The PDK used here is IHP SG13G2 with a modified .lib file: the timing, capacitance and power values were changed, while the .lef, .gds and wire RC files are unchanged. All results below are for the modified .lib, and differ from what the original PDK gives.

===== src/rtl/mux_obuf_pkg.sv =====
// Shared definitions for the mux output buffer: flit type codes, default widths
// and the framing-checker state encoding.
package mux_obuf_pkg;

   localparam int DEF_FLITW = 66;
   localparam int DEF_VCW   = 2;

   typedef enum logic [1:0] {
      TYPE_NONE = 2'b00,
      TYPE_HEAD = 2'b01,
      TYPE_DATA = 2'b10,
      TYPE_TAIL = 2'b11
   } flit_type_e;

   typedef enum logic {
      FRM_IDLE = 1'b0,
      FRM_PKT  = 1'b1
   } frm_state_e;

endpackage


===== src/rtl/obuf_fifo.sv =====
// Synchronous FIFO for {vch, flit} entries; the caller must never push when full
// or pop when empty.
module obuf_fifo #(
   parameter int WIDTH = 68,
   parameter int DEPTH = 4
) (
   input  logic                     clk,
   input  logic                     rst,
   input  logic                     push,
   input  logic                     pop,
   input  logic [WIDTH-1:0]         wdata,
   output logic [WIDTH-1:0]         rdata,
   output logic                     full,
   output logic                     empty,
   output logic [$clog2(DEPTH):0]   count
);

   localparam int AW = $clog2(DEPTH);

   logic [WIDTH-1:0] mem [DEPTH];
   logic [AW-1:0]    wptr;
   logic [AW-1:0]    rptr;

   // NOTE: storage is not reset; pointers and count alone decide what is valid.
   always_ff @(posedge clk) begin
      if (push) mem[wptr] <= wdata;
   end

   always_ff @(posedge clk) begin
      if (rst) begin
         wptr  <= '0;
         rptr  <= '0;
         count <= '0;
      end else begin
         if (push) wptr <= wptr + 1'b1;
         if (pop)  rptr <= rptr + 1'b1;
         case ({push, pop})
            2'b10:   count <= count + 1'b1;
            2'b01:   count <= count - 1'b1;
            default: ;
         endcase
      end
   end

   assign rdata = mem[rptr];
   assign full  = (count == (AW+1)'(DEPTH));
   assign empty = (count == '0);

endmodule


===== src/rtl/mux_obuf.sv =====
// Output flit buffer behind the 2-1 mux: FIFO, credit flow control, framing check.
// Define OBUF_STATS_EN to add the flit_cnt/pkt_cnt statistics outputs.
module mux_obuf
   import mux_obuf_pkg::*;
#(
   parameter int FLITW   = DEF_FLITW,
   parameter int VCW     = DEF_VCW,
   parameter int DEPTH   = 4,
   parameter int CREDITS = 4
) (
   input  logic             clk,
   input  logic             rst,
   input  logic [FLITW-1:0] idata,
   input  logic             ivalid,
   input  logic [VCW-1:0]   ivch,
   output logic             iready,
   output logic [FLITW-1:0] odata,
   output logic             ovalid,
   output logic [VCW-1:0]   ovch,
   input  logic             credit_in,
   output logic             ovf_err,
   output logic             frm_err,
   output logic             cred_err
`ifdef OBUF_STATS_EN
   ,
   output logic [31:0]      flit_cnt,
   output logic [31:0]      pkt_cnt
`endif
);

   localparam int ENTRYW = FLITW + VCW;
   localparam int CW     = $clog2(CREDITS + 1);
   localparam logic [CW-1:0] CRED_MAX = CW'(CREDITS);

   logic [ENTRYW-1:0]       rdata;
   logic                    full, empty, push, pop;
   logic [$clog2(DEPTH):0]  fifo_count;
   logic                    unused_count;
   logic [CW-1:0]           credit;
   flit_type_e              in_type;
   frm_state_e              state, state_nxt;
   logic                    frm_bad;

   assign push    = ivalid && !full;
   assign pop     = !empty && (credit != '0);
   assign iready  = !full;
   assign in_type = flit_type_e'(idata[FLITW-1:FLITW-2]);
   assign unused_count = ^fifo_count;

   obuf_fifo #(.WIDTH(ENTRYW), .DEPTH(DEPTH)) u_fifo (
      .clk   (clk),
      .rst   (rst),
      .push  (push),
      .pop   (pop),
      .wdata ({ivch, idata}),
      .rdata (rdata),
      .full  (full),
      .empty (empty),
      .count (fifo_count)
   );

   // NOTE: all state updates use <= so every register samples pre-edge values.
   always_ff @(posedge clk) begin
      if (rst) begin
         credit   <= CRED_MAX;
         odata    <= '0;
         ovch     <= '0;
         ovalid   <= 1'b0;
         ovf_err  <= 1'b0;
         frm_err  <= 1'b0;
         cred_err <= 1'b0;
      end else begin
         ovalid <= pop;
         if (pop) begin
            odata <= rdata[FLITW-1:0];
            ovch  <= rdata[ENTRYW-1:FLITW];
         end
         if (pop && !credit_in) begin
            credit <= credit - 1'b1;
         end else if (credit_in && !pop) begin
            if (credit == CRED_MAX) cred_err <= 1'b1;
            else                    credit   <= credit + 1'b1;
         end
         if (ivalid && full) ovf_err <= 1'b1;
         if (frm_bad)        frm_err <= 1'b1;
      end
   end

   always_ff @(posedge clk) begin
      if (rst) state <= FRM_IDLE;
      else     state <= state_nxt;
   end

   // NOTE: default assignment first keeps this combinational block latch-free.
   always_comb begin
      state_nxt = state;
      if (push) begin
         case (in_type)
            TYPE_HEAD: state_nxt = FRM_PKT;
            TYPE_TAIL: state_nxt = FRM_IDLE;
            default:   ;
         endcase
      end
   end

   always_comb begin
      frm_bad = 1'b0;
      if (push) begin
         case (in_type)
            TYPE_NONE: frm_bad = 1'b1;
            TYPE_HEAD: frm_bad = (state == FRM_PKT);
            TYPE_DATA: frm_bad = (state == FRM_IDLE);
            TYPE_TAIL: frm_bad = (state == FRM_IDLE);
            default:   frm_bad = 1'b0;
         endcase
      end
   end

`ifdef OBUF_STATS_EN
   flit_type_e head_type;
   assign head_type = flit_type_e'(rdata[FLITW-1:FLITW-2]);

   always_ff @(posedge clk) begin
      if (rst) begin
         flit_cnt <= '0;
         pkt_cnt  <= '0;
      end else if (pop) begin
         flit_cnt <= flit_cnt + 32'd1;
         if (head_type == TYPE_TAIL) pkt_cnt <= pkt_cnt + 32'd1;
      end
   end
`endif

endmodule


===== config.mk =====
export PLATFORM = ihp-sg13g2
export DESIGN_NAME = mux_obuf
export DESIGN_NICKNAME = d
export VERILOG_FILES = /design/src/rtl/mux_obuf_pkg.sv /design/src/rtl/obuf_fifo.sv /design/src/rtl/mux_obuf.sv
export SDC_FILE = /design/constraint.sdc
export NUM_CORES = 1
export LEC_CHECK = 0
export BUFFER_PORTS_ARGS = -buffer_cell sg13g2_buf_2
export CAP_MARGIN = 20
export CORE_MARGIN = 18
export CORE_UTILIZATION = 25
export DETAILED_ROUTE_END_ITERATION = 16
export LIB_FILES = /design/modified/sg13g2_stdcell_typ_1p20V_25C.lib
export SYNTH_ARGS = -nofsm -noshare
export SYNTH_HDL_FRONTEND = slang
export SYNTH_HIERARCHICAL = 1
export SYNTH_SLANG_ARGS = --single-unit

===== constraint.sdc =====
create_clock -name clk -period 4.9 [get_ports clk]
set_clock_uncertainty 0.1 [all_clocks]
set_input_delay 0.98 -clock clk [delete_from_list [all_inputs] [get_ports clk]]
set_output_delay 0.98 -clock clk [all_outputs]
set_load 0.005 [all_outputs]

===== ihp-sg13g2_excerpts/config.mk =====
# Some lines of ihp-sg13g2/config.mk
# The design's config.mk overrides what is set with ?=.
export DONT_USE_CELLS += \
sg13g2_lgcp_1 \
sg13g2_sighold \
sg13g2_slgcp_1 \
sg13g2_dfrbp_2
export MIN_ROUTING_LAYER    ?= Metal2
export MAX_ROUTING_LAYER    ?= Metal5

===== ihp-sg13g2_excerpts/tech.lef =====
# Some lines of ihp-sg13g2/lef/sg13g2_tech.lef
LAYER Metal2
  TYPE ROUTING ;
  DIRECTION VERTICAL ;
  PITCH 0.48 ;
  WIDTH 0.20 ;
END Metal2
LAYER Metal3
  TYPE ROUTING ;
  DIRECTION HORIZONTAL ;
  PITCH 0.42 ;
  WIDTH 0.20 ;
END Metal3
LAYER Metal4
  TYPE ROUTING ;
  DIRECTION VERTICAL ;
  PITCH 0.48 ;
  WIDTH 0.20 ;
END Metal4
LAYER Metal5
  TYPE ROUTING ;
  DIRECTION HORIZONTAL ;
  PITCH 0.42 ;
  WIDTH 0.20 ;
END Metal5
# Some lines of ihp-sg13g2/lef/sg13g2_stdcell.lef
SITE CoreSite
  CLASS CORE ;
  SIZE 0.48 BY 3.78 ;
END CoreSite

===== ihp-sg13g2_excerpts/setRC.tcl =====
# Some lines of ihp-sg13g2/setRC.tcl
# Resistance in kohm and capacitance in pF, per um of wire. Final timing uses extracted values instead.
set_layer_rc -layer Metal2 -resistance 2.53519E-03 -capacitance 1.69121E-04
set_layer_rc -layer Metal3 -resistance 1.54329E-03 -capacitance 1.82832E-04
set_layer_rc -layer Metal4 -resistance 6.31424E-04 -capacitance 1.66454E-04
set_layer_rc -layer Metal5 -resistance 6.84051E-04 -capacitance 8.57431E-05
set_wire_rc -signal -resistance 2.07259E-03 -capacitance 1.73072E-04
set_wire_rc -clock -resistance 2.48603E-03 -capacitance 1.44812E-04

===== ihp-sg13g2_excerpts/modified/cells.lib =====
/* modified .lib (not the original values) */
/* Excerpt of the modified library that the flow read. Cells: for some kinds of gate, the type with
   the most instances after synthesis. Some cells of the worst setup path after layout are included.
   Delay tables are given for some arcs of that path, cut to the rows and columns near its slews and
   loads. Where several tables fit an arc's edges, the slowest sets its delay; tables that set no
   delay on this path are left out. Further tables are examples, with their first few index points
   only. Everything else is left out. */
/* /design/modified/sg13g2_stdcell_typ_1p20V_25C.lib (modified) */
library (sg13g2_stdcell_typ_1p20V_25C) {
  delay_model : table_lookup;
  capacitive_load_unit (1,pf);
  leakage_power_unit : "1pW";
  time_unit : "1ns";
  voltage_unit : "1V";
  input_threshold_pct_fall : 50;
  input_threshold_pct_rise : 50;
  nom_voltage : 1.2;
  output_threshold_pct_fall : 50;
  output_threshold_pct_rise : 50;
  slew_lower_threshold_pct_fall : 20;
  slew_lower_threshold_pct_rise : 20;
  slew_upper_threshold_pct_fall : 80;
  slew_upper_threshold_pct_rise : 80;
  power_lut_template (POWER_7x7ds1) {
    variable_1 : input_transition_time;
    variable_2 : total_output_net_capacitance;
  }
  lu_table_template (TIMING_DELAY_7x7ds1) {
    variable_1 : input_net_transition;
    variable_2 : total_output_net_capacitance;
  }
  power_lut_template (passive_POWER_7x1ds1) {
    variable_1 : input_transition_time;
  }
  cell (sg13g2_a21oi_1) {
    area : 9.072;
    cell_leakage_power : 100.74;
    pin (Y) {
      direction : "output";
      function : "!((A1*A2)+B1)";
      timing () {
        related_pin : "A1";
        timing_sense : negative_unate;
        timing_type : combinational;
        cell_rise (TIMING_DELAY_7x7ds1) {
          index_1 ("0.0186, 0.0966, 0.174");
          index_2 ("0.001, 0.0234, 0.039");
          values ( \
            "0.0440956, 0.167981, 0.252612", \
            "0.0682889, 0.198492, 0.283522", \
            "0.0815324, 0.224145, 0.310256" \
          );
        }
      }
    }
    pin (A1) {
      direction : "input";
      capacitance : 0.002381;
    }
    pin (A2) {
      direction : "input";
      capacitance : 0.0024091;
    }
    pin (B1) {
      direction : "input";
      capacitance : 0.00227385;
    }
  }
  cell (sg13g2_and2_1) {
    area : 9.072;
    cell_leakage_power : 112.84;
    pin (X) {
      direction : "output";
      function : "(A*B)";
      timing () {
        related_pin : "A";
        timing_sense : positive_unate;
        timing_type : combinational;
        cell_rise (TIMING_DELAY_7x7ds1) {
          index_1 ("0.0186, 0.0966, 0.174");
          index_2 ("0.001, 0.0234, 0.039");
          values ( \
            "0.0722643, 0.147239, 0.194876", \
            "0.107351, 0.183387, 0.23094", \
            "0.130376, 0.207313, 0.255112" \
          );
        }
      }
    }
    pin (A) {
      direction : "input";
      capacitance : 0.00190692;
    }
    pin (B) {
      direction : "input";
      capacitance : 0.00190209;
    }
  }
  cell (sg13g2_buf_1) {
    area : 7.2576;
    pin (X) {
      direction : "output";
      function : "A";
      timing () {
        related_pin : "A";
        timing_sense : positive_unate;
        timing_type : combinational;
        cell_rise (TIMING_DELAY_7x7ds1) {
          index_1 ("0.174, 0.3294");
          index_2 ("0.0234, 0.039, 0.0648, 0.108");
          values ( \
            "0.210058, 0.263642, 0.352123, 0.499936", \
            "0.249326, 0.302809, 0.39089, 0.53853" \
          );
        }
      }
    }
    pin (A) {
      direction : "input";
      capacitance : 0.00158437;
    }
  }
  cell (sg13g2_buf_2) {
    area : 9.072;
    pin (X) {
      direction : "output";
      function : "A";
      timing () {
        related_pin : "A";
        timing_sense : positive_unate;
        timing_type : combinational;
        cell_rise (TIMING_DELAY_7x7ds1) {
          index_1 ("0.0186, 0.0966, 0.174");
          index_2 ("0.001, 0.0468");
          values ( \
            "0.068964, 0.155228", \
            "0.115015, 0.202609", \
            "0.144812, 0.234228" \
          );
        }
      }
    }
    pin (A) {
      direction : "input";
      capacitance : 0.00183348;
    }
  }
  cell (sg13g2_buf_8) {
    area : 23.5872;
    cell_leakage_power : 706.544;
    pin (X) {
      direction : "output";
      function : "A";
    }
    pin (A) {
      direction : "input";
      capacitance : 0.00599605;
    }
  }
  cell (sg13g2_dfrbpq_1) {
    area : 48.9888;
    cell_leakage_power : 888.298;
    pin (Q) {
      direction : "output";
      function : "IQ";
      timing () {
        related_pin : "CLK";
        timing_sense : non_unate;
        timing_type : rising_edge;
        cell_rise (TIMING_DELAY_7x7ds1) {
          index_1 ("0.0186, 0.0966, 0.174");
          index_2 ("0.001, 0.0234, 0.039");
          values ( \
            "0.12505, 0.177245, 0.211898", \
            "0.155106, 0.207762, 0.242507", \
            "0.175642, 0.2282, 0.262937" \
          );
        }
      }
    }
    pin (CLK) {
      direction : "input";
      capacitance : 0.00232653;
      internal_power () {
        rise_power (passive_POWER_7x1ds1) {
          index_1 ("0.0186, 0.0966");
          values ( \
            "0.0135876, 0.0131124" \
          );
        }
      }
    }
    pin (D) {
      direction : "input";
      capacitance : 0.00119248;
    }
    pin (RESET_B) {
      direction : "input";
      capacitance : 0.00427279;
    }
    ff (IQ,IQN) {
      clear : "RESET_B'";
      clocked_on : "CLK";
      next_state : "D";
    }
  }
  cell (sg13g2_inv_1) {
    area : 5.4432;
    cell_leakage_power : 82.5342;
    pin (Y) {
      direction : "output";
      function : "!(A)";
      timing () {
        related_pin : "A";
        timing_sense : negative_unate;
        timing_type : combinational;
        cell_rise (TIMING_DELAY_7x7ds1) {
          index_1 ("0.0186, 0.0966, 0.174");
          index_2 ("0.001, 0.0234, 0.039");
          values ( \
            "0.0205647, 0.0848969, 0.128137", \
            "0.0398334, 0.127379, 0.172342", \
            "0.0494593, 0.16103, 0.211237" \
          );
        }
      }
    }
    pin (A) {
      direction : "input";
      capacitance : 0.0028101;
    }
  }
  cell (sg13g2_mux2_1) {
    area : 18.144;
    cell_leakage_power : 448.337;
    pin (X) {
      direction : "output";
      function : "(!S*A0)+(S*A1)";
      timing () {
        related_pin : "S";
        timing_sense : negative_unate;
        timing_type : combinational;
        when : "(A0 * !A1)";
        cell_fall (TIMING_DELAY_7x7ds1) {
          index_1 ("0.174, 0.3294");
          index_2 ("0.001, 0.0234");
          values ( \
            "0.14495, 0.194365", \
            "0.167836, 0.217322" \
          );
        }
      }
      internal_power () {
        related_pin : "S";
        rise_power (POWER_7x7ds1) {
          index_1 ("0.0186, 0.0966");
          index_2 ("0.001, 0.0234");
          values ( \
            "0.00998445, 0.0104031", \
            "0.00988397, 0.0102814" \
          );
        }
      }
    }
    pin (A0) {
      direction : "input";
      capacitance : 0.00283616;
    }
    pin (A1) {
      direction : "input";
      capacitance : 0.0029423;
    }
    pin (S) {
      direction : "input";
      capacitance : 0.00515132;
    }
  }
  cell (sg13g2_nand2_1) {
    area : 7.2576;
    cell_leakage_power : 132.43;
    pin (Y) {
      direction : "output";
      function : "!(A*B)";
      internal_power () {
        related_pin : "B";
        rise_power (POWER_7x7ds1) {
          index_1 ("0.0186, 0.0966");
          index_2 ("0.001, 0.0234");
          values ( \
            "0.00249359, 0.0026822", \
            "0.00229858, 0.00250818" \
          );
        }
      }
    }
    pin (A) {
      direction : "input";
      capacitance : 0.00253962;
    }
    pin (B) {
      direction : "input";
      capacitance : 0.00262075;
    }
  }
  cell (sg13g2_nand2_2) {
    area : 10.8864;
    pin (Y) {
      direction : "output";
      function : "!(A*B)";
      timing () {
        related_pin : "A";
        timing_sense : negative_unate;
        timing_type : combinational;
        cell_fall (TIMING_DELAY_7x7ds1) {
          index_1 ("0.3294, 0.6408, 1.263");
          index_2 ("0.001, 0.0468");
          values ( \
            "0.0931293, 0.320149", \
            "0.121196, 0.423012", \
            "0.160752, 0.570903" \
          );
        }
      }
    }
    pin (A) {
      direction : "input";
      capacitance : 0.00492063;
    }
    pin (B) {
      direction : "input";
      capacitance : 0.00502755;
    }
  }
  cell (sg13g2_nor2_1) {
    area : 7.2576;
    cell_leakage_power : 121.898;
    pin (Y) {
      direction : "output";
      function : "!(A+B)";
    }
    pin (A) {
      direction : "input";
      capacitance : 0.00234132;
    }
    pin (B) {
      direction : "input";
      capacitance : 0.00224768;
    }
  }
  cell (sg13g2_nor2_2) {
    area : 10.8864;
    pin (Y) {
      direction : "output";
      function : "!(A+B)";
      timing () {
        related_pin : "B";
        timing_sense : negative_unate;
        timing_type : combinational;
        cell_rise (TIMING_DELAY_7x7ds1) {
          index_1 ("0.0966, 0.174");
          index_2 ("0.039, 0.0648");
          values ( \
            "0.2393, 0.339463", \
            "0.282525, 0.385446" \
          );
        }
      }
    }
    pin (A) {
      direction : "input";
      capacitance : 0.00446856;
    }
    pin (B) {
      direction : "input";
      capacitance : 0.00431533;
    }
  }
  cell (sg13g2_nor2b_1) {
    area : 9.072;
    pin (Y) {
      direction : "output";
      function : "!(A+!B_N)";
      timing () {
        related_pin : "B_N";
        timing_sense : positive_unate;
        timing_type : combinational;
        cell_rise (TIMING_DELAY_7x7ds1) {
          index_1 ("0.0186, 0.0966");
          index_2 ("0.0234, 0.039, 0.0648");
          values ( \
            "0.270255, 0.389682, 0.587011", \
            "0.31519, 0.434984, 0.632513" \
          );
        }
      }
    }
    pin (A) {
      direction : "input";
      capacitance : 0.00225108;
    }
    pin (B_N) {
      direction : "input";
      capacitance : 0.00174477;
    }
  }
  cell (sg13g2_o21ai_1) {
    area : 9.072;
    cell_leakage_power : 165.898;
    pin (Y) {
      direction : "output";
      function : "!((A1+A2)*B1)";
      timing () {
        related_pin : "A1";
        timing_sense : negative_unate;
        timing_type : combinational;
        cell_rise (TIMING_DELAY_7x7ds1) {
          index_1 ("0.0186, 0.0966, 0.174");
          index_2 ("0.001, 0.0234");
          values ( \
            "0.0715204, 0.239281", \
            "0.102023, 0.273954", \
            "0.121856, 0.303629" \
          );
        }
      }
    }
    pin (A1) {
      direction : "input";
      capacitance : 0.00249495;
    }
    pin (A2) {
      direction : "input";
      capacitance : 0.00247204;
    }
    pin (B1) {
      direction : "input";
      capacitance : 0.00237513;
    }
  }
  cell (sg13g2_or2_1) {
    area : 9.072;
    cell_leakage_power : 181.534;
    pin (X) {
      direction : "output";
      function : "(A+B)";
      timing () {
        related_pin : "A";
        timing_sense : positive_unate;
        timing_type : combinational;
        cell_rise (TIMING_DELAY_7x7ds1) {
          index_1 ("0.0186, 0.0966, 0.174");
          index_2 ("0.001, 0.0234");
          values ( \
            "0.076095, 0.16516", \
            "0.126266, 0.216038", \
            "0.158621, 0.249566" \
          );
        }
      }
    }
    pin (A) {
      direction : "input";
      capacitance : 0.00190094;
    }
    pin (B) {
      direction : "input";
      capacitance : 0.00176878;
    }
  }
  cell (sg13g2_tiehi) {
    area : 7.2576;
    cell_leakage_power : 62.1307;
    pin (L_HI) {
      direction : "output";
      function : "1";
    }
  }
  cell (sg13g2_xnor2_1) {
    area : 14.5152;
    cell_leakage_power : 296.046;
    pin (Y) {
      direction : "output";
      function : "!(A^B)";
      timing () {
        related_pin : "A";
        timing_sense : non_unate;
        timing_type : combinational;
        cell_rise (TIMING_DELAY_7x7ds1) {
          index_1 ("0.0186, 0.0966, 0.174");
          index_2 ("0.001, 0.0234, 0.039");
          values ( \
            "0.0489565, 0.167773, 0.248712", \
            "0.073744, 0.196725, 0.277991", \
            "0.0891425, 0.22173, 0.303699" \
          );
        }
      }
    }
    pin (A) {
      direction : "input";
      capacitance : 0.00432878;
    }
    pin (B) {
      direction : "input";
      capacitance : 0.003918;
    }
  }
}

(results with the modified .lib)
Use of the excerpt's cells after synthesis
{"cell_type": "dfrbpq_1", "n": 357, "total_area_um2": 17489.0}
{"cell_type": "mux2_1", "n": 276, "total_area_um2": 5007.7}
{"cell_type": "nand2_1", "n": 121, "total_area_um2": 878.2}
{"cell_type": "a21oi_1", "n": 57, "total_area_um2": 517.1}
{"cell_type": "buf_8", "n": 22, "total_area_um2": 518.9}
{"cell_type": "nand2_2", "n": 20, "total_area_um2": 217.7}
{"cell_type": "buf_1", "n": 18, "total_area_um2": 130.6}
{"cell_type": "nor2_1", "n": 17, "total_area_um2": 123.4}
{"cell_type": "buf_2", "n": 9, "total_area_um2": 81.6}
{"cell_type": "nor2b_1", "n": 5, "total_area_um2": 45.4}
{"cell_type": "xnor2_1", "n": 4, "total_area_um2": 58.1}
{"cell_type": "and2_1", "n": 3, "total_area_um2": 27.2}
{"cell_type": "o21ai_1", "n": 3, "total_area_um2": 27.2}
{"cell_type": "or2_1", "n": 3, "total_area_um2": 27.2}
{"cell_type": "inv_1", "n": 3, "total_area_um2": 16.3}
{"cell_type": "tiehi", "n": 2, "total_area_um2": 14.5}
{"cell_type": "nor2_2", "n": 1, "total_area_um2": 10.9}
{"cell_type": "types not in the excerpt (14)", "n": 142, "total_area_um2": 4037.0}
{"cell_type": "total", "n": 1063, "total_area_um2": 29228.1}

Slew, load and delay along the final worst setup path
Extracted parasitics: loads include the wires, and delays are computed at the effective capacitance, not at the whole load.
{"block": "layout_launch", "path_kind": "input port to flip-flop", "port_arrival_ns": 0.9800}
{"cell_type": "buf_2", "pins": "A -> X", "edge_in_out": "rise -> rise", "input_wire_delay_ns": 0.0000, "input_slew_ns": 0.0001, "output_load_pF": 0.0149, "cell_delay_ns": 0.0840, "out_arrival_ns": 1.0640}
{"cell_type": "nor2b_1", "pins": "B_N -> Y", "edge_in_out": "rise -> rise", "input_wire_delay_ns": 0.0003, "input_slew_ns": 0.0491, "output_load_pF": 0.0323, "cell_delay_ns": 0.3553, "out_arrival_ns": 1.4196}
{"cell_type": "nand2_2", "pins": "A -> Y", "edge_in_out": "rise -> fall", "input_wire_delay_ns": 0.0011, "input_slew_ns": 0.3676, "output_load_pF": 0.0102, "cell_delay_ns": 0.1443, "out_arrival_ns": 1.5650}
{"cell_type": "nor2_2", "pins": "B -> Y", "edge_in_out": "fall -> rise", "input_wire_delay_ns": 0.0001, "input_slew_ns": 0.1104, "output_load_pF": 0.0503, "cell_delay_ns": 0.2901, "out_arrival_ns": 1.8551}
{"cell_type": "buf_1", "pins": "A -> X", "edge_in_out": "rise -> rise", "input_wire_delay_ns": 0.0020, "input_slew_ns": 0.2957, "output_load_pF": 0.0422, "cell_delay_ns": 0.3045, "out_arrival_ns": 2.1616}
{"cell_type": "buf_1", "pins": "A -> X", "edge_in_out": "rise -> rise", "input_wire_delay_ns": 0.0015, "input_slew_ns": 0.2187, "output_load_pF": 0.0369, "cell_delay_ns": 0.2674, "out_arrival_ns": 2.4305}
{"cell_type": "buf_1", "pins": "A -> X", "edge_in_out": "rise -> rise", "input_wire_delay_ns": 0.0006, "input_slew_ns": 0.1926, "output_load_pF": 0.0540, "cell_delay_ns": 0.3191, "out_arrival_ns": 2.7503}
{"cell_type": "mux2_1", "pins": "S -> X", "edge_in_out": "rise -> fall", "input_wire_delay_ns": 0.0005, "input_slew_ns": 0.2765, "output_load_pF": 0.0027, "cell_delay_ns": 0.1638, "out_arrival_ns": 2.9146}
{"block": "layout_path_end", "t_arrival_ns": 2.9146, "t_required_ns": 5.0355, "slack_ns": 2.1209}

(results with the modified .lib)
==> impl_metrics.csv <==
group,metric,value,unit
clock_tree,cts_setup_buffers,0,
worst_setup_path,critPathMaxStageDelay,360,ps
routing,initialDrtViolationCount,308,
floorplan,die-area,142800,sq um
yosys,synth_top_cells_by_count,"dfrbpq_1 (357), mux2_1 (276), nand2_1 (121), mux4_1 (68), a21oi_1 (57)",
timing,fin_setup_tns,0,ps
timing,timing_worst_slew_pin_value,593.4,ps
clock_tree,tritoncts,"built",
floorplan,die_y,377.9,microns
cells_and_area,finish.cell_count_without_fillers,1638,
global_route,pin_count_of_the_biggest_net_entering_global_routing,9,
timing,shortest_period_the_worst_path_allows,2779,ps
global_route,first_global_vias,10170,
worst_setup_path,worst_path_most_repeated_cell,"buf_1",
worst_setup_path,worstSetupEndpointType,"flop",
clock_tree,cts_made_buffers,54,
cells_and_area,final_core_utilization,29.98,%
global_route,residual_overflow_from_global_routing,0,
timing,maxSlewHeadroom,76.33,%
floorplan,die_x,377.9,microns
routing,drt_drc_violations_left,0,
power,ir_worst_vdd,7.669,mV
floorplan,core_box_area,116100,sq um
power,power_density,368.5,nW/um^2
global_route,grt_antenna_before_repair,0,
floorplan,nWellTaps,0,
timing,hold_ws,142.3,ps
global_route,grtUsageTotal,4.513,%
worst_setup_path,crit_path_arrival_time,2910,ps
yosys,synth_top_cell_by_area,"dfrbpq_1",
placed_design,placed_cells_incl_taps,1579,
yosys,yosys.cell_count.top_type,"dfrbpq_1",
clock_tree,ctsResizeCount,0,
worst_setup_path,path_class,"in2reg",
placed_design,port-buffer-count,144,
routing,drt-total-wl,49420,microns
worst_setup_path,cp_top_family,"buffers and inverters",
yosys,synth.yosys.seq_area_share,59.84,%
clock_tree,worstSkewPairLatency,330,ps
floorplan,design.portCount,145,
routing,routedWlPerCell,30.17,microns
timing,rsz0062_at_grt,"false",
floorplan,placementRows,90,
timing,period_share,56.72,%
status,run_status,"finished clean",
worst_setup_path,critical_path_peak_fanout,8,
routing,final_antenna_net_count,0,
worst_setup_path,critical_path_buf_inv_count,4,
clock_tree,max-clock-path-buffers,3,
timing,maxSlewViolCount,0,
clock_tree,htree_num_levels,3,
clock_tree,ctsRootBufferMaster,"buf_16",
cells_and_area,fill_cells,7413,
worst_setup_path,cp_required,5040,ps
routing,detail_route.first_pass.iterations,4,
yosys,flop_and_latch_count_out_of_synthesis,357,
placed_design,post-dp-hpwl,37860,microns
cells_and_area,syn2layout_area_growth,19.08,%
routing,vias_post_dr,8939,
cells_and_area,diodes,0,
cells_and_area,share_of_layout_cells_above_drive_strength_1,15.45,%
clock_tree,clk_pin_slew_worst_paths,30,ps
worst_setup_path,cpMaxStageDelayCell,"nor2b_1",
routing,detail_route.vias_per_cell,5.457,
floorplan,floorplan.initialDensity,25.17,%
timing,final_hold_viol_count,0,
worst_setup_path,critical_path.startpoint_type,"input port",
yosys,synthDistinctLibCells,31,
timing,number_of_max_fanout_violations_in_the_final_report,0,
clock_tree,holdBufCountCts,0,
yosys,post_syn_area,29230,sq um
yosys,cell_count_after_synthesis,1063,
timing,max_freq,359.8,MHz
power,finalPower,12820,uW
global_route,grt_pass1_wl,75050,microns
yosys,synth_top_flop_cell,"dfrbpq_1",
yosys,synth_largest_type_area_fraction,59.84,%
cells_and_area,net_count_final,1707,
yosys,synth_top_cells_by_area,"dfrbpq_1 (60%), mux2_1 (17%), mux4_1 (8.9%), nand2_1 (3.0%), buf_16 (2.2%)",
placed_design,gp_congestion,0.4793,
yosys,synth_area_per_cell,27.50,sq um
power,p_leak,5.873,uW
clock_tree,clock_sinks,357,
flow_run,maxCapViolations,0,
timing,finalSetupViolations,0,
yosys,ys.warnings.count,4,
worst_setup_path,path_cells,"buf_2 -> nor2b_1 -> nand2_2 -> nor2_2 -> buf_1 -> buf_1 -> buf_1 -> mux2_1",
worst_hold_path,type_of_the_worst_min_delay_path,"reg2reg",
==> metrics by stage <==
step / instance area [sq um] / setup slack, ps
2_1_floorplan: 31800 / 2864
3_3_place_gp: 32200 / 1675
5_1_grt: 34810 / 1884
4_1_cts: 34810 / 2010
3_5_place_dp: 32200 / 1621
6_report: 34810 / 2121
==> worst paths after layout <==
check                                    start                           to  slack (ps)  depth (start not counted)
setup reg to reg  u_fifo/count[0]$_SDFFE_PP0P_       odata[32]$_SDFFE_PP0P_        2240                          7
hold / removal     u_fifo/mem[3][53]$_DFFE_PP_  u_fifo/mem[3][53]$_DFFE_PP_         140                          1
hold reg to reg    u_fifo/mem[3][53]$_DFFE_PP_  u_fifo/mem[3][53]$_DFFE_PP_         140                          1
setup / recovery                        ivalid  u_fifo/mem[1][36]$_DFFE_PP_        2120                          8
==> layout make-up <==
cell class	count	area (sq um)	area share (%)
Sequential cell	357	17490	50.25
Inverter	5	41.73	0.1199
Clock inverter	1	7.258	0.02085
Multi-Input combinational cell	617	10040	28.85
Clock buffer	58	2600	7.470
Timing Repair Buffer	243	2036	5.849
Tie cell	357	2591	7.444
==> power by group <==
part | switching (uW) | total [uW] | internal (uW)
Sequential | 473 | 7710 | 7230
Clock | 734 | 2330 | 1590
Combinational | 1070 | 2780 | 1710
Total | 2280 | 12800 | 10500
==> routing by layer <==
| metal | up-vias | wire (microns) | global-route usage (%) |
|---|---|---|---|
| Metal1 | 4936 | - | - |
| Metal2 | 3964 | 26320 | 10.60 |
| Metal3 | 39 | 22770 | 7.709 |
| Metal4 | 0 | 338 | 0 |
| Metal5 | - | 0 | 0 |
==> cells by family after synthesis <==
family / Yosys count / synth area share (%)
compound gates: 81 / 2.886
xor+xnor: 8 / 0.3973
buf+inv: 87 / 5.761
flops: 357 / 59.84
mux: 344 / 26.00
other cells: 2 / 0.04966
simple gates: 184 / 5.072
==> cells in the final DEF (no fill, tap or decap), types with 5 or more instances in the layout <==
master,instances
dfrbpq_1,357
tiehi,357
mux2_1,276
buf_2,150
nand2_1,121
buf_1,93
mux4_1,68
a21oi_1,57
buf_16,57
nand2_2,20
a21oi_2,19
nor2_1,17
nor2b_1,5
nand3_1,5
==> sequential cells by signal, indices dropped and copies added (netlist names), named ones only <==
register and cells:
credit 3, u_fifo/rptr 2, odata 66, frm_err 1
cred_err 1, ovf_err 1, u_fifo/mem 272, u_fifo/count 3
u_fifo/wptr 2, ovalid 1, ovch 2, state 1
==> worst register-to-register path, stage by stage, from the launching register on <==
cell      delay (ps)
dfrbpq_1         160
nor3_1           500
or2_1            630
buf_1            420
buf_1            290
buf_1            270
nand2_1          110
a21oi_1           80
(Power assumes the default switching activity.)
